--- config.mk ---
export PLATFORM = asap7
export DESIGN_NAME = reg_bus_arbiter_flat
export DESIGN_NICKNAME = d
export VERILOG_FILES = /design/src/rtl/reg_bus_arbiter_pkg.sv /design/src/rtl/reg_bus_arbiter_if.sv /design/src/rtl/reg_bus_arbiter.sv /design/src/flat_wrapper.sv
export SDC_FILE = /design/constraint.sdc
export NUM_CORES = 1
export LEC_CHECK = 0
export ABC_CLOCK_PERIOD_IN_PS = 340
export BUFFER_PORTS_ARGS = -buffer_cell BUFx3_ASAP7_75t_R
export CORE_MARGIN = 1
export CORE_UTILIZATION = 47
export CORNER = TC
export CTS_BUF_LIST = BUFx8_ASAP7_75t_R
export CTS_CLUSTER_DIAMETER = 40
export DETAILED_ROUTE_END_ITERATION = 7
export GPL_TIMING_DRIVEN = 0
export HOLD_SLACK_MARGIN = 8.0
export PLACE_DENSITY_LB_ADDON = 0.12
export SLEW_MARGIN = 25
export SYNTH_ARGS = -nofsm -noshare
export SYNTH_HDL_FRONTEND = slang
export SYNTH_SLANG_ARGS = --single-unit
--- constraint.sdc ---
# times in ps, capacitances in fF
create_clock -name clk -period 340 [get_ports clk]
set_input_delay 34 -clock clk [delete_from_list [all_inputs] [get_ports clk]]
set_output_delay 34 -clock clk [all_outputs]
set_load 0.5 [all_outputs]
--- src/rtl/reg_bus_arbiter_pkg.sv ---
// Shared types for the register-bus arbiter: local-op FSM states and the bus op record.
package reg_bus_pkg;

  localparam int DWIDTH = 32;
  localparam int ALINES = 7;

  typedef enum logic [1:0] {
    IDLE  = 2'd0,
    L_BUS = 2'd1,
    L_ACK = 2'd2
  } fsm_state_e;

  typedef struct packed {
    logic              we;
    logic              rd;
    logic [ALINES-1:0] addr;
    logic [DWIDTH-1:0] wdata;
  } reg_op_t;

endpackage

--- src/rtl/reg_bus_arbiter_if.sv ---
// Bundle of the SPI (S), local (L) and bank (M) sides of the register-bus arbiter.
interface reg_bus_arbiter_if #(
    parameter int DWIDTH = reg_bus_pkg::DWIDTH,
    parameter int ALINES = reg_bus_pkg::ALINES
);
    logic              s_wr;
    logic              s_rd;
    logic [ALINES-1:0] s_addr;
    logic [DWIDTH-1:0] s_wdata;
    logic [DWIDTH-1:0] s_rdata;
    logic              s_err;

    logic              l_req;
    logic              l_we;
    logic [ALINES-1:0] l_addr;
    logic [DWIDTH-1:0] l_wdata;
    logic              l_ack;
    logic [DWIDTH-1:0] l_rdata;

    logic              m_wr;
    logic              m_rd;
    logic [ALINES-1:0] m_addr;
    logic [DWIDTH-1:0] m_wdata;
    logic [DWIDTH-1:0] m_rdata;

    // Arbiter side
    modport slave (
        input  s_wr, s_rd, s_addr, s_wdata, l_req, l_we, l_addr, l_wdata, m_rdata,
        output s_rdata, s_err, l_ack, l_rdata, m_wr, m_rd, m_addr, m_wdata
    );

    // Environment side: SPI slave, local master and register bank together
    modport master (
        output s_wr, s_rd, s_addr, s_wdata, l_req, l_we, l_addr, l_wdata, m_rdata,
        input  s_rdata, s_err, l_ack, l_rdata, m_wr, m_rd, m_addr, m_wdata
    );
endinterface

--- src/rtl/reg_bus_arbiter.sv ---
// Shares the register bank port between the SPI slave (fixed priority, never stalled)
// and a req/ack local master served only in bus cycles the SPI side leaves idle.
module reg_bus_arbiter #(
    parameter int DWIDTH = reg_bus_pkg::DWIDTH,
    parameter int ALINES = reg_bus_pkg::ALINES
) (
    input  logic                clk,
    input  logic                rst,
    reg_bus_arbiter_if.slave    bus
);
    import reg_bus_pkg::reg_op_t;
    import reg_bus_pkg::fsm_state_e;
    import reg_bus_pkg::IDLE;
    import reg_bus_pkg::L_BUS;
    import reg_bus_pkg::L_ACK;

    fsm_state_e state;
    reg_op_t    nxt_op;
    logic       load;
    logic       s_stb;
    logic       s_rd_pend;
    logic       l_rd_pend;

    assign s_stb = bus.s_wr | bus.s_rd;

    // A simultaneous wr+rd strobe is a write; the read half is dropped.
    always_comb begin
        load   = 1'b0;
        nxt_op = '0;
        if (s_stb) begin
            load         = 1'b1;
            nxt_op.we    = bus.s_wr;
            nxt_op.rd    = bus.s_rd & ~bus.s_wr;
            nxt_op.addr  = bus.s_addr;
            nxt_op.wdata = bus.s_wdata;
        end else if (state == IDLE && bus.l_req) begin
            load         = 1'b1;
            nxt_op.we    = bus.l_we;
            nxt_op.rd    = ~bus.l_we;
            nxt_op.addr  = bus.l_addr;
            nxt_op.wdata = bus.l_wdata;
        end
    end

    always_ff @(posedge clk or posedge rst) begin
        if (rst) begin
            bus.m_wr    <= 1'b0;
            bus.m_rd    <= 1'b0;
            bus.m_addr  <= '0;
            bus.m_wdata <= '0;
            bus.s_err   <= 1'b0;
            bus.s_rdata <= '0;
            s_rd_pend   <= 1'b0;
        end else begin
            bus.m_wr  <= load & nxt_op.we;
            bus.m_rd  <= load & nxt_op.rd;
            bus.s_err <= bus.s_wr & bus.s_rd;
            if (load) begin
                bus.m_addr  <= nxt_op.addr;
                bus.m_wdata <= nxt_op.wdata;
            end
            // SPI read data is captured at the end of the bus cycle that carried it
            s_rd_pend <= s_stb & nxt_op.rd;
            if (s_rd_pend)
                bus.s_rdata <= bus.m_rdata;
        end
    end

    always_ff @(posedge clk or posedge rst) begin
        if (rst) begin
            state       <= IDLE;
            bus.l_ack   <= 1'b0;
            bus.l_rdata <= '0;
            l_rd_pend   <= 1'b0;
        end else begin
            bus.l_ack <= 1'b0;
            case (state)
                IDLE: begin
                    if (bus.l_req && !s_stb) begin
                        state     <= L_BUS;
                        l_rd_pend <= ~bus.l_we;
                    end
                end
                L_BUS: begin
                    if (l_rd_pend)
                        bus.l_rdata <= bus.m_rdata;
                    bus.l_ack <= 1'b1;
                    state     <= L_ACK;
                end
                // l_req is ignored here so a late deassert cannot relaunch the op
                L_ACK:   state <= IDLE;
                default: state <= IDLE;
            endcase
        end
    end

endmodule

--- src/flat_wrapper.sv ---
// flat-port wrapper written by rule: the top's interface ports become plain ports
module reg_bus_arbiter_flat import reg_bus_pkg::reg_op_t; import reg_bus_pkg::fsm_state_e; import reg_bus_pkg::IDLE; import reg_bus_pkg::L_BUS; import reg_bus_pkg::L_ACK;
#(
    parameter int DWIDTH = reg_bus_pkg::DWIDTH,
    parameter int ALINES = reg_bus_pkg::ALINES
)
  (clk, rst, bus_s_wr, bus_s_rd, bus_s_addr, bus_s_wdata, bus_l_req, bus_l_we, bus_l_addr, bus_l_wdata, bus_m_rdata, bus_s_rdata, bus_s_err, bus_l_ack, bus_l_rdata, bus_m_wr, bus_m_rd, bus_m_addr, bus_m_wdata);
  reg_bus_arbiter_if #(.DWIDTH(DWIDTH), .ALINES(ALINES)) bus_i ();
  input  logic clk;
  input  logic rst;
  input wire logic [$bits(bus_i.s_wr)-1:0] bus_s_wr;
  input wire logic [$bits(bus_i.s_rd)-1:0] bus_s_rd;
  input wire logic [$bits(bus_i.s_addr)-1:0] bus_s_addr;
  input wire logic [$bits(bus_i.s_wdata)-1:0] bus_s_wdata;
  input wire logic [$bits(bus_i.l_req)-1:0] bus_l_req;
  input wire logic [$bits(bus_i.l_we)-1:0] bus_l_we;
  input wire logic [$bits(bus_i.l_addr)-1:0] bus_l_addr;
  input wire logic [$bits(bus_i.l_wdata)-1:0] bus_l_wdata;
  input wire logic [$bits(bus_i.m_rdata)-1:0] bus_m_rdata;
  output wire logic [$bits(bus_i.s_rdata)-1:0] bus_s_rdata;
  output wire logic [$bits(bus_i.s_err)-1:0] bus_s_err;
  output wire logic [$bits(bus_i.l_ack)-1:0] bus_l_ack;
  output wire logic [$bits(bus_i.l_rdata)-1:0] bus_l_rdata;
  output wire logic [$bits(bus_i.m_wr)-1:0] bus_m_wr;
  output wire logic [$bits(bus_i.m_rd)-1:0] bus_m_rd;
  output wire logic [$bits(bus_i.m_addr)-1:0] bus_m_addr;
  output wire logic [$bits(bus_i.m_wdata)-1:0] bus_m_wdata;
  assign bus_i.s_wr = bus_s_wr;
  assign bus_i.s_rd = bus_s_rd;
  assign bus_i.s_addr = bus_s_addr;
  assign bus_i.s_wdata = bus_s_wdata;
  assign bus_i.l_req = bus_l_req;
  assign bus_i.l_we = bus_l_we;
  assign bus_i.l_addr = bus_l_addr;
  assign bus_i.l_wdata = bus_l_wdata;
  assign bus_i.m_rdata = bus_m_rdata;
  assign bus_s_rdata = bus_i.s_rdata;
  assign bus_s_err = bus_i.s_err;
  assign bus_l_ack = bus_i.l_ack;
  assign bus_l_rdata = bus_i.l_rdata;
  assign bus_m_wr = bus_i.m_wr;
  assign bus_m_rd = bus_i.m_rd;
  assign bus_m_addr = bus_i.m_addr;
  assign bus_m_wdata = bus_i.m_wdata;
  reg_bus_arbiter #(.DWIDTH(DWIDTH), .ALINES(ALINES)) u_core (.clk(clk), .rst(rst), .bus(bus_i));
endmodule
Yosys cells after proc, flatten, opt, wreduce, memory -nomap -nowiden

Cells that the tools add are included.
W data, S select, Z words.

Equality and inequality tests: 2
Muxes and demuxes: 7
Bitwise operators: 8
Reductions and logical operators: 6

Operator list:

| operator             | number |
|---|---|
| $mux W41             | 2 |
| $and A1 B1 Y1        | 5 |
| $pmux W2 S2          | 1 |
| $reduce_and A2 Y1    | 2 |
| $mux W1              | 3 |
| $eq A2 B1 Y1 const B | 1 |
| $logic_and A1 B1 Y1  | 2 |
| $logic_not A2 Y1     | 1 |
| $mux W2              | 1 |
| $ne A2 B2 Y1 const B | 1 |
| $not A1 Y1           | 2 |
| $logic_not A1 Y1     | 1 |
| $or A1 B1 Y1         | 1 |

Bits in registers: 111
Bits of input ports: 116
Output and inout bits: 107
Word-level logic and storage cells: 34

Depth between registers and ports, before layout

Gate-level depths: netlist of the first run.

Depth in word-level cells: 5
Depth in mapped cells: 5
Mapped depth without buffers: 3

Worst setup path after synthesis of the first run

No wires, ideal clock.

Path kind: reg2reg
From: register u_core.state[0]
To: register, netlist name u_core.bus.m_addr[0]
Setup time: 18.8 ps
Arrival: 192.0 ps
Required time: 321.2 ps
Path slack: 129.2 ps
Stages on the path, launching flop included: 6
Path buffers: 2
Clock period less this slack: 210.8 ps
Path through: DFFASRHQNx1 -> AND3x2 -> BUFx12f -> BUFx6f -> AO21x1 -> OA22x2

Cells in the longest elaborated chain, start to end: 4
Elaborated cells between the ends (all ways): 6
Those cells by class: mux: 4; reduce/logical: 2

RTL lines:

| what                                | RTL line              | source |
|---|---|---|
| start, declared                     | reg_bus_arbiter.sv:17 | `fsm_state_e state;` |
| start signal, assigned              | reg_bus_arbiter.sv:71 | `state <= IDLE;` |
| start signal, assigned              | reg_bus_arbiter.sv:80 | `state <= L_BUS;` |
| start signal, assigned              | reg_bus_arbiter.sv:88 | `state <= L_ACK;` |
| $logic_not A2 Y1 (*)                | reg_bus_arbiter.sv:36 | `end else if (state == IDLE && bus.l_req) begin` |
| $logic_and A1 B1 Y1 (*)             | reg_bus_arbiter.sv:36 |  |
| $mux W41 or $mux W1 (tied branches) | reg_bus_arbiter.sv:36 |  |
| $mux W41 or $mux W1 (tied branches) | reg_bus_arbiter.sv:30 | `if (s_stb) begin` |

Mark *: on every way between the ends. The rest lies on a longest branch, timed or not.
A chain may end at the register's enable or synchronous reset.

Worst setup path in the final report of the first run

From: register u_core.state[0]
To: register, netlist name u_core.bus.l_rdata[2]

Cells in the longest elaborated chain, start to end: 2

RTL lines:

| what                               | RTL line              | source |
|---|---|---|
| $eq A2 B1 Y1                       | reg_bus_arbiter.sv:77 | `case (state)` |
| $reduce_and A2 Y1 (no source line) | -                     |  |

Every way passes these cells.

==> results of run 1 <==
## power by group through the flow
stage                     logic [mW]  clock network [mW]  registers (mW)
after floorplan                0.192                   0           0.474
after global placement         0.352                   0           0.478
after detailed placement       0.359                   0           0.477
after CTS                      0.376               0.239           0.468
after global routing           0.393               0.250           0.471
final                          0.373               0.237           0.467
## routing by layer
metal,vias up,track usage,part of all wire
M1,2400,-,-
M2,3250,0.207,0.33
M3,455,0.209,0.48
M4,136,0.0485,0.12
M5,0,0.0479,0.066
M6,0,0,0
M7,-,0,0
## cell families (layout without fill, tap and decap cells)
| group | after synthesis | after routing |
|---|---|---|
| DFF | 111 | 111 |
| and+or+nand+nor | 116 | 116 |
| AOI/OAI and AO/OA | 144 | 144 |
| other | 1 | 111 |
| buffers and inverters | 148 | 466 |
## through the flow
stage	hold WS, ps	instance area (um2)	utilization
after detailed placement	52.1	105	0.649
after global routing	11.6	113	0.698
final	13.8	113	0.698
after global placement	52.8	105	0.644
after floorplan	31.3	82.4	-
after CTS	13.4	113	0.698
## cell usage after synthesis
cell type	n	area, um2
NAND2x1	32	2.80
AND3x1	2	0.175
INVx1	112	4.90
NAND3x1	1	0.160
BUFx2	25	1.82
OA21x2	65	6.63
NOR2x1	42	3.67
DFFASRHQNx1	111	42.1
AO21x1	40	3.50
BUFx12f	5	1.31
BUFx6f	6	0.875
OR2x2	2	0.175
OA22x2	39	5.69
AND2x2	4	0.350
TIEHIx1	1	0.0437
AND3x2	1	0.102
OR4x1	32	3.27
## cells in the final DEF (no fill, tap or decap), types with 2 or more instances in the layout
master,n
AND2x2,4
AND3x1,2
AO21x1,40
BUFx12f,5
BUFx2,103
BUFx24,2
BUFx3,222
BUFx6f,6
BUFx8,9
DFFASRHQNx1,111
INVx1,112
INVx5,3
NAND2x1,32
NOR2x1,42
OA21x2,65
OA22x2,39
OR2x2,2
OR4x1,32
TIEHIx1,111
## tightest hold or removal path: cells and delay by family
family / cells / cell delay, ps
AO/OA/AOI/OAI: 1 / 22
buffers and inverters: 2 / 30
## repair_timing
item	4_1_cts	5_1_grt
endpoints found under the setup margin	0	0
hold buffers	78	0
gates resized for setup	0	0
hold endpoints to repair	103	0
## layout make-up
cell class | instances | area, um2 | area share
plain buffers | 36 | 4.01 | 0.0354
well taps | 94 | 2.74 | 0.0242
tie cells | 111 | 4.86 | 0.0429
flip-flops and latches | 111 | 42.1 | 0.371
clock inverters | 7 | 0.598 | 0.00528
repair buffers | 302 | 26.0 | 0.229
multi-input cells | 260 | 26.5 | 0.234
inverters | 112 | 4.94 | 0.0436
clock buffers | 9 | 1.57 | 0.0139
## worst min-delay path by stage
stage                  start                     to  slack (ps)  depth (start not counted)
2_1_floorplan       bus_s_wr       u_core.s_rd_pend          31                          1
3_3_place_gp        bus_s_wr       u_core.s_rd_pend          53                          2
3_5_place_dp             rst  u_core.bus.m_wdata[3]          52                          2
4_1_cts        bus_s_addr[2]   u_core.bus.m_addr[2]          13                          3
5_1_grt        bus_s_addr[2]   u_core.bus.m_addr[2]          12                          3
6_report       bus_s_addr[2]   u_core.bus.m_addr[2]          14                          3
## flip-flops by register name (all words and copies together), names as in the netlist, 2 cells and up
name                cells
u_core.bus.s_rdata     32
u_core.bus.m_addr       7
u_core.state            2
u_core.bus.m_wdata     32
u_core.bus.l_rdata     32
==> tab_implementation.tex, run 1 <==
\begin{tabular}{lr}
\hline
Metric & Value \\
\hline
\multicolumn{2}{l}{\textbf{Outcome}} \\
\quad Outcome & completed \\
\multicolumn{2}{l}{\textbf{Critical path}} \\
\quad Cell type of the slowest stage on the worst timing path & DFFASRHQNx1 \\
\quad Worst path depth & 4 \\
\quad Crit-path max FO & 10 \\
\quad Cell-by-cell trace of the critical path & INVx1 > AND3x1 > BUFx2 > OA21x2 \\
\quad Critical Path Sink & u\_core.bus.l\_rdata[2] \\
\quad Nature of the critical path endpoint & register \\
\quad R2R setup slack & 97 ps \\
\quad Reg2Reg Launch Point & u\_core.state[0] \\
\quad Number of buffers and inverters on the critical path & 2 \\
\quad Critical Path Start & u\_core.state[0] \\
\quad Maximum single-stage delay on the critical path & between 80 and 90 ps \\
\quad Depth of the most critical reg-to-reg path & 4 \\
\quad Kind of cell adding the most delay to the critical path & flip-flops \\
\quad Arrival time of data at the critical path endpoint & 280 ps \\
\quad Critical setup path kind & reg -> reg \\
\quad Capture point of the worst reg-to-reg path & u\_core.bus.l\_rdata[2] \\
\quad Worst Path Required & around 380 ps \\
\quad Critical path launch point type & register \\
\multicolumn{2}{l}{\textbf{Placement}} \\
\quad I/O Buffers & between 200 and 250 \\
\quad Placed wire-length estimate after detailed placement & approximately 1.5 mm \\
\quad Global placement routability congestion & a little under 0.6 \\
\quad Placement-stage worst setup slack & just over 100 ps \\
\quad Cell Count Post-Placement & roughly 950 \\
\multicolumn{2}{l}{\textbf{STA}} \\
\quad Final Hold Fails & 0 \\
\quad Slew at the pin closest to its max-slew limit & approximately 78 ps \\
\quad Min Tclk post-route & roughly 240 ps \\
\quad Fraction of the cycle the final worst path needs & 0.714 \\
\quad Final count of pins violating max slew & 0 \\
\quad RSZ-0062 raised after global routing & no \\
\quad Headroom to the max-slew limit & 0.757 \\
\quad Worst clock skew & $\sim$3.4 ps \\
\quad Final worst setup slack & slightly below 100 ps \\
\quad Setup\_tns & 0 ps \\
\quad Final setup violation count & 0 \\
\quad Maximum frequency from static timing analysis & $\sim$4100 MHz \\
\multicolumn{2}{l}{\textbf{Logic synthesis}} \\
\quad Cell count after synthesis & 520 \\
\quad Mean instance size in the synthesized netlist & $\sim$0.15 um2 \\
\quad Xor and xnor fraction of the mapped netlist area & 0 \\
\quad Sequential element share of the synthesized area & 0.543 \\
\quad Yosys cell types & 17 \\
\quad Complex-gate fraction of the synthesized area & 0.204 \\
\quad Cell Area, Synth & 77.6 um2 \\
\quad Post-synthesis sequential element count & 111 \\
\quad Syn. warnings & 1 \\
\quad Main combinational cell family by area after synthesis & compound AO/OA/AOI/OAI gates \\
\quad Simple logic cell fraction of the synthesized area & 0.138 \\
\quad Area share of fa/ha/maj cells after synthesis & 0 \\
\multicolumn{2}{l}{\textbf{Clock tree}} \\
\quad Number of H-tree levels & 3 \\
\quad Clock transition at the registers of the reported paths & 21 ps \\
\quad Sinks on Clock Net & 111 \\
\quad Number of buffers on the longest clock path & 2 \\
\quad Setup Buffers After CTS & 0 \\
\quad Later-pin clock latency in the skew report & about 55 ps \\
\quad Clock tree from TritonCTS & built \\
\quad Root Buffer & BUFx8 \\
\quad Number of clock buffers inserted by TritonCTS & 9 \\
\multicolumn{2}{l}{\textbf{Power and ir drop}} \\
\quad Int Power & $\sim$0.76 mW \\
\quad Worst supply voltage drop on vdd & around 3.3 mV \\
\quad Power density cells & 9500 mW/mm2 \\
\quad Total net switching power & between 0.3 and 0.4 mW \\
\quad Combinational fraction of design power & 0.346 \\
\quad Sw Ratio & 0.295 \\
\quad Total power draw & around 1.1 mW \\
\quad Static Leakage & $\sim$83 nW \\
\quad Fraction of power consumed by sequential logic & 0.434 \\
\quad Clock network fraction of total power & 0.220 \\
\multicolumn{2}{l}{\textbf{Final layout}} \\
\quad Share of cells above drive strength 1 & 0.491 \\
\quad Ant. Diodes & 0 \\
\quad Post-layout instance count excluding filler cells & around 1000 \\
\quad Post-layout net count & roughly 1100 \\
\quad Synthesis-to-finish area growth & 46.1\% \\
\quad Number of filler cells placed in the layout & 824 \\
\multicolumn{2}{l}{\textbf{Floorplan}} \\
\quad Row Count & 47 \\
\quad Area of the placeable core & $\sim$160 um2 \\
\quad Initial standard-cell utilization of the core & 0.478 \\
\quad IO Count & 223 \\
\quad Total die area & around 220 um2 \\
\quad X dimension of the die & $\sim$15 um \\
\quad Die H & 14.8 um \\
\multicolumn{2}{l}{\textbf{Detailed routing}} \\
\quad Vias per std cell & 5.99 \\
\quad Number of nets with antenna violations after detailed routing & 0 \\
\quad DRC marker count from the first detailed-route iteration & 85 \\
\quad Total wire length & about 1.9 mm \\
\quad Wire length per cell after detailed routing & $\sim$1.8 um \\
\quad Post-detailed-route DRC marker count & 0 \\
\quad M4 wire length & $\sim$220 um \\
\quad Total iterations of the first detailed-routing run & 3 \\
\quad M3 WL & approximately 910 um \\
\quad Routed length on M2 & slightly above 600 um \\
\quad Via Count & between 6000 and 7000 \\
\multicolumn{2}{l}{\textbf{GRT}} \\
\quad Congestion Overflow GR & 0 \\
\quad Global routing usage summed across all routing layers & 0.104 \\
\quad Vias in the first global route & 6304 \\
\quad Global-route wire length before repair & 3.02 mm \\
\quad Pin count of the biggest net entering global routing & 44 \\
\multicolumn{2}{l}{\textbf{Run}} \\
\quad Count of maximum capacitance violations & 0 \\
\multicolumn{2}{l}{\textbf{Worst hold path}} \\
\quad Hold crit path type & in -> reg \\
\hline
\end{tabular}
No activity file was read; power rests on OpenSTA's default activity.
==> run 2, diff against run 1 <==
--- a/config.mk
+++ b/config.mk
@@ -5,10 +5,11 @@
 export SDC_FILE = /design/constraint.sdc
 export NUM_CORES = 1
 export LEC_CHECK = 0
-export ABC_CLOCK_PERIOD_IN_PS = 340
+export ABC_AREA = 1
+export ABC_CLOCK_PERIOD_IN_PS = 240
 export BUFFER_PORTS_ARGS = -buffer_cell BUFx3_ASAP7_75t_R
 export CORE_MARGIN = 1
-export CORE_UTILIZATION = 47
+export CORE_UTILIZATION = 51
 export CORNER = TC
 export CTS_BUF_LIST = BUFx8_ASAP7_75t_R
 export CTS_CLUSTER_DIAMETER = 40
==> constraint.sdc (replaced) <==
# times in ps, capacitances in fF
create_clock -name clk -period 240 [get_ports clk]
set_input_delay 24 -clock clk [delete_from_list [all_inputs] [get_ports clk]]
set_output_delay 24 -clock clk [all_outputs]
set_load 0.5 [all_outputs]
==> run 2 against run 1 <==
Global-route usage barely moved. Area after synthesis grew 20%. Total power is 46% higher. Count of clock-buffer cells in the layout is the same.
==> tab_implementation.tex, run 2 <==
\begin{tabular}{lr}
\hline
Metric & Value \\
\hline
\multicolumn{2}{l}{\textbf{Outcome}} \\
\quad Outcome & completed \\
\multicolumn{2}{l}{\textbf{STA}} \\
\quad Final count of pins violating max slew & 0 \\
\quad Slew at the pin closest to its max-slew limit & between 80 and 90 ps \\
\quad Final Hold Fails & 0 \\
\quad Headroom to the max-slew limit & 0.737 \\
\quad Fraction of the cycle the final worst path needs & 0.950 \\
\quad Maximum frequency from static timing analysis & roughly 4400 MHz \\
\quad Worst clock skew & $\sim$3.6 ps \\
\quad Final setup violation count & 0 \\
\quad Min Tclk post-route & around 230 ps \\
\quad Setup\_tns & 0 ps \\
\quad RSZ-0062 raised after global routing & no \\
\multicolumn{2}{l}{\textbf{Clock tree}} \\
\quad Sinks on Clock Net & $\sim$110 \\
\quad Number of clock buffers inserted by TritonCTS & 9 \\
\quad Clock transition at the registers of the reported paths & about 21 ps \\
\quad Root Buffer & BUFx8 \\
\quad Clock tree from TritonCTS & built \\
\quad Later-pin clock latency in the skew report & roughly 56 ps \\
\quad Number of H-tree levels & 3 \\
\quad Number of buffers on the longest clock path & 2 \\
\multicolumn{2}{l}{\textbf{Power and ir drop}} \\
\quad Int Power & 1.05 mW \\
\quad Power density cells & around 12000 mW/mm2 \\
\quad Clock network fraction of total power & 0.221 \\
\quad Combinational fraction of design power & 0.353 \\
\quad Sw Ratio & 0.329 \\
\quad Total net switching power & 0.515 mW \\
\quad Fraction of power consumed by sequential logic & 0.426 \\
\quad Total power draw & between 1.5 and 2 mW \\
\quad Worst supply voltage drop on vdd & approximately 4.6 mV \\
\quad Static Leakage & between 90 and 100 nW \\
\multicolumn{2}{l}{\textbf{Detailed routing}} \\
\quad M4 wire length & roughly 190 um \\
\quad Total iterations of the first detailed-routing run & 3 \\
\quad Routed length on M2 & 723 um \\
\quad DRC marker count from the first detailed-route iteration & $\sim$110 \\
\quad M3 WL & slightly below 1 mm \\
\quad Vias per std cell & about 5.7 \\
\quad Post-detailed-route DRC marker count & 0 \\
\quad Total wire length & a little over 2 mm \\
\quad Number of nets with antenna violations after detailed routing & 0 \\
\quad Wire length per cell after detailed routing & 1.65 um \\
\quad Via Count & 7004 \\
\multicolumn{2}{l}{\textbf{Final layout}} \\
\quad Cell area after layout & between 100 and 150 um2 \\
\quad Largest registers ranked by flip-flop count & u\_core.bus.l\_rdata: 32 flops, u\_core.bus.m\_wdata: 32 flops, u\_core.bus.s\_rdata: 32 flops \\
\quad Most frequent standard cell in the layout excluding fill and tap cells & BUFx3 \\
\quad Share of cells above drive strength 1 & 0.445 \\
\quad Number of filler cells placed in the layout & between 900 and 1000 \\
\quad Post-layout net count & between 1000 and 1500 \\
\quad Synthesis-to-finish area growth & 42.7\% \\
\quad Ant. Diodes & 0 \\
\quad Most used cells in the layout excluding fill and tap cells & BUFx3, INVx1, BUFx2 \\
\multicolumn{2}{l}{\textbf{Floorplan}} \\
\quad Total die area & 240 um2 \\
\quad Initial standard-cell utilization of the core & 0.522 \\
\quad Area of the placeable core & between 150 and 200 um2 \\
\quad IO Count & 223 \\
\quad Die H & 15.5 um \\
\quad Row Count & 49 \\
\quad X dimension of the die & roughly 15 um \\
\multicolumn{2}{l}{\textbf{Logic synthesis}} \\
\quad Top cell type by total area after synthesis & DFFASRHQNx1 \\
\quad Cell Area, Synth & 92.9 um2 \\
\quad Post-synthesis sequential element count & roughly 110 \\
\quad Sequential element share of the synthesized area & 0.453 \\
\quad Most repeated cell in the gate-level netlist after synthesis & INVx1 \\
\quad Yosys cell types & 23 \\
\quad Most frequent cells after synthesis & INVx1, DFFASRHQNx1, NAND2x1, OA21x2, AOI21x1 \\
\quad Syn. warnings & 1 \\
\quad Async set or reset register ratio after synthesis & 1.00 \\
\quad Mean instance size in the synthesized netlist & $\sim$0.14 um2 \\
\quad Share of the synthesized area in the top cell type & 0.453 \\
\quad Biggest area contributors in the synthesized netlist & DFFASRHQNx1, NAND2x1, OA21x2 \\
\quad Prevailing post-synth register cell & DFFASRHQNx1 \\
\quad Cell count after synthesis & between 600 and 700 \\
\multicolumn{2}{l}{\textbf{GRT}} \\
\quad Global routing usage summed across all routing layers & 0.104 \\
\quad Congestion Overflow GR & 0 \\
\quad Global-route wire length before repair & 3.30 mm \\
\quad Vias in the first global route & a little under 7000 \\
\quad Pin count of the biggest net entering global routing & 47 \\
\multicolumn{2}{l}{\textbf{Placement}} \\
\quad I/O Buffers & between 200 and 250 \\
\quad Placed wire-length estimate after detailed placement & approximately 1.5 mm \\
\quad Placed cell areas & approximately 120 um2 \\
\quad Global placement routability congestion & 0.564 \\
\multicolumn{2}{l}{\textbf{Critical path}} \\
\quad Critical path launch point type & register \\
\quad Arrival time of data at the critical path endpoint & 266 ps \\
\quad Crit-path max FO & 10 \\
\quad Critical setup path kind & reg -> reg \\
\quad Worst Path Required & around 280 ps \\
\quad Nature of the critical path endpoint & register \\
\multicolumn{2}{l}{\textbf{Run}} \\
\quad Count of maximum capacitance violations & 0 \\
\multicolumn{2}{l}{\textbf{Worst hold path}} \\
\quad Hold crit path type & in -> reg \\
\hline
\end{tabular}
==> run 2: changes by cell type in the layout (fill, tap and decap cells not counted), sizes merged, moves of 6 or more <==
cell,delta
BUF,+58
OR4,-32
AO21,-39
NAND3,+38
OA21,+6
OA22,-39
AOI21,+41
NOR2,-38
OAI21,+32
INV,+41
NOR3,+39
NAND2,+73
==> run 2: timing repair <==
item,in CTS,in global routing
gates resized for setup,0,0
setup buffers,0,1
hold endpoints to repair,137,1
endpoints found under the setup margin,0,9
hold buffers,128,1
==> run 2: path summary, 6_finish.rpt <==
path,slack [ps],start,cells after the start,end
setup / recovery,12,u_core.state[1],6,u_core.bus.m_addr[5]
hold / removal,9,bus_l_wdata[22],5,u_core.bus.m_wdata[22]
setup reg to reg,12,u_core.state[1],6,u_core.bus.m_addr[5]
hold reg to reg,56,u_core.bus.l_rdata[3],1,u_core.bus.l_rdata[3]
max in group asynchronous,143,rst,5,u_core.bus.m_wdata[31]
min in group asynchronous,12,rst,4,u_core.bus.m_wdata[5]
==> run 2: power by group through the flow <==
stage          logic, mW  registers (mW)  clock network [mW]
2_1_floorplan      0.282           0.674                   0
3_3_place_gp       0.509           0.681                   0
3_5_place_dp       0.517           0.682                   0
4_1_cts            0.556           0.669               0.350
5_1_grt            0.584           0.674               0.365
6_report           0.553           0.668               0.347
==> run 2: stage by stage <==
step	hold WS, ps	cells	worst slack [ps]	utilization
finish	8.94	1223	11.9	0.745
global route	8.33	1223	1.04	0.745
CTS	8.10	1221	6.89	0.744
detailed placement	38.4	1077	10.6	0.678
global placement	38.1	1075	10.4	0.673
floorplan	20.3	757	26.3	-
==> run 2: cells by family after synthesis <==
family | Yosys count | synth area share
buffers and inverters | 198 | 0.125
and+or+nand+nor | 191 | 0.249
AOI/OAI and AO/OA | 146 | 0.173
other | 1 | 0.000471
DFF | 111 | 0.453
==> run 2: layout make-up <==
cell class | count | area [um2] | share of cell area
Inverter | 154 | 6.84 | 0.0516
Clock inverter | 7 | 0.889 | 0.00671
Tie cell | 111 | 4.86 | 0.0366
Timing Repair Buffer | 352 | 29.5 | 0.223
Sequential cell | 111 | 42.1 | 0.317
Tap cell | 98 | 2.86 | 0.0216
Clock buffer | 9 | 1.57 | 0.0119
Multi-Input combinational cell | 337 | 39.2 | 0.296
Buffer | 44 | 4.77 | 0.0360
==> run 2: layer usage <==
metal / part of all wire / GRT usage
M3: 0.48 / 0.209
M4: 0.094 / 0.0328
M2: 0.36 / 0.227
M5: 0.065 / 0.0437
M7: 0 / 0
M6: 0 / 0
==> run 2: worst max-delay path: stages, from the launching register on <==
cell         delay [ps]
DFFASRHQNx1          74
NAND2x2              32
NOR2x2               23
INVx3                18
BUFx6f               28
NAND3x1              17
NAND2x2              14
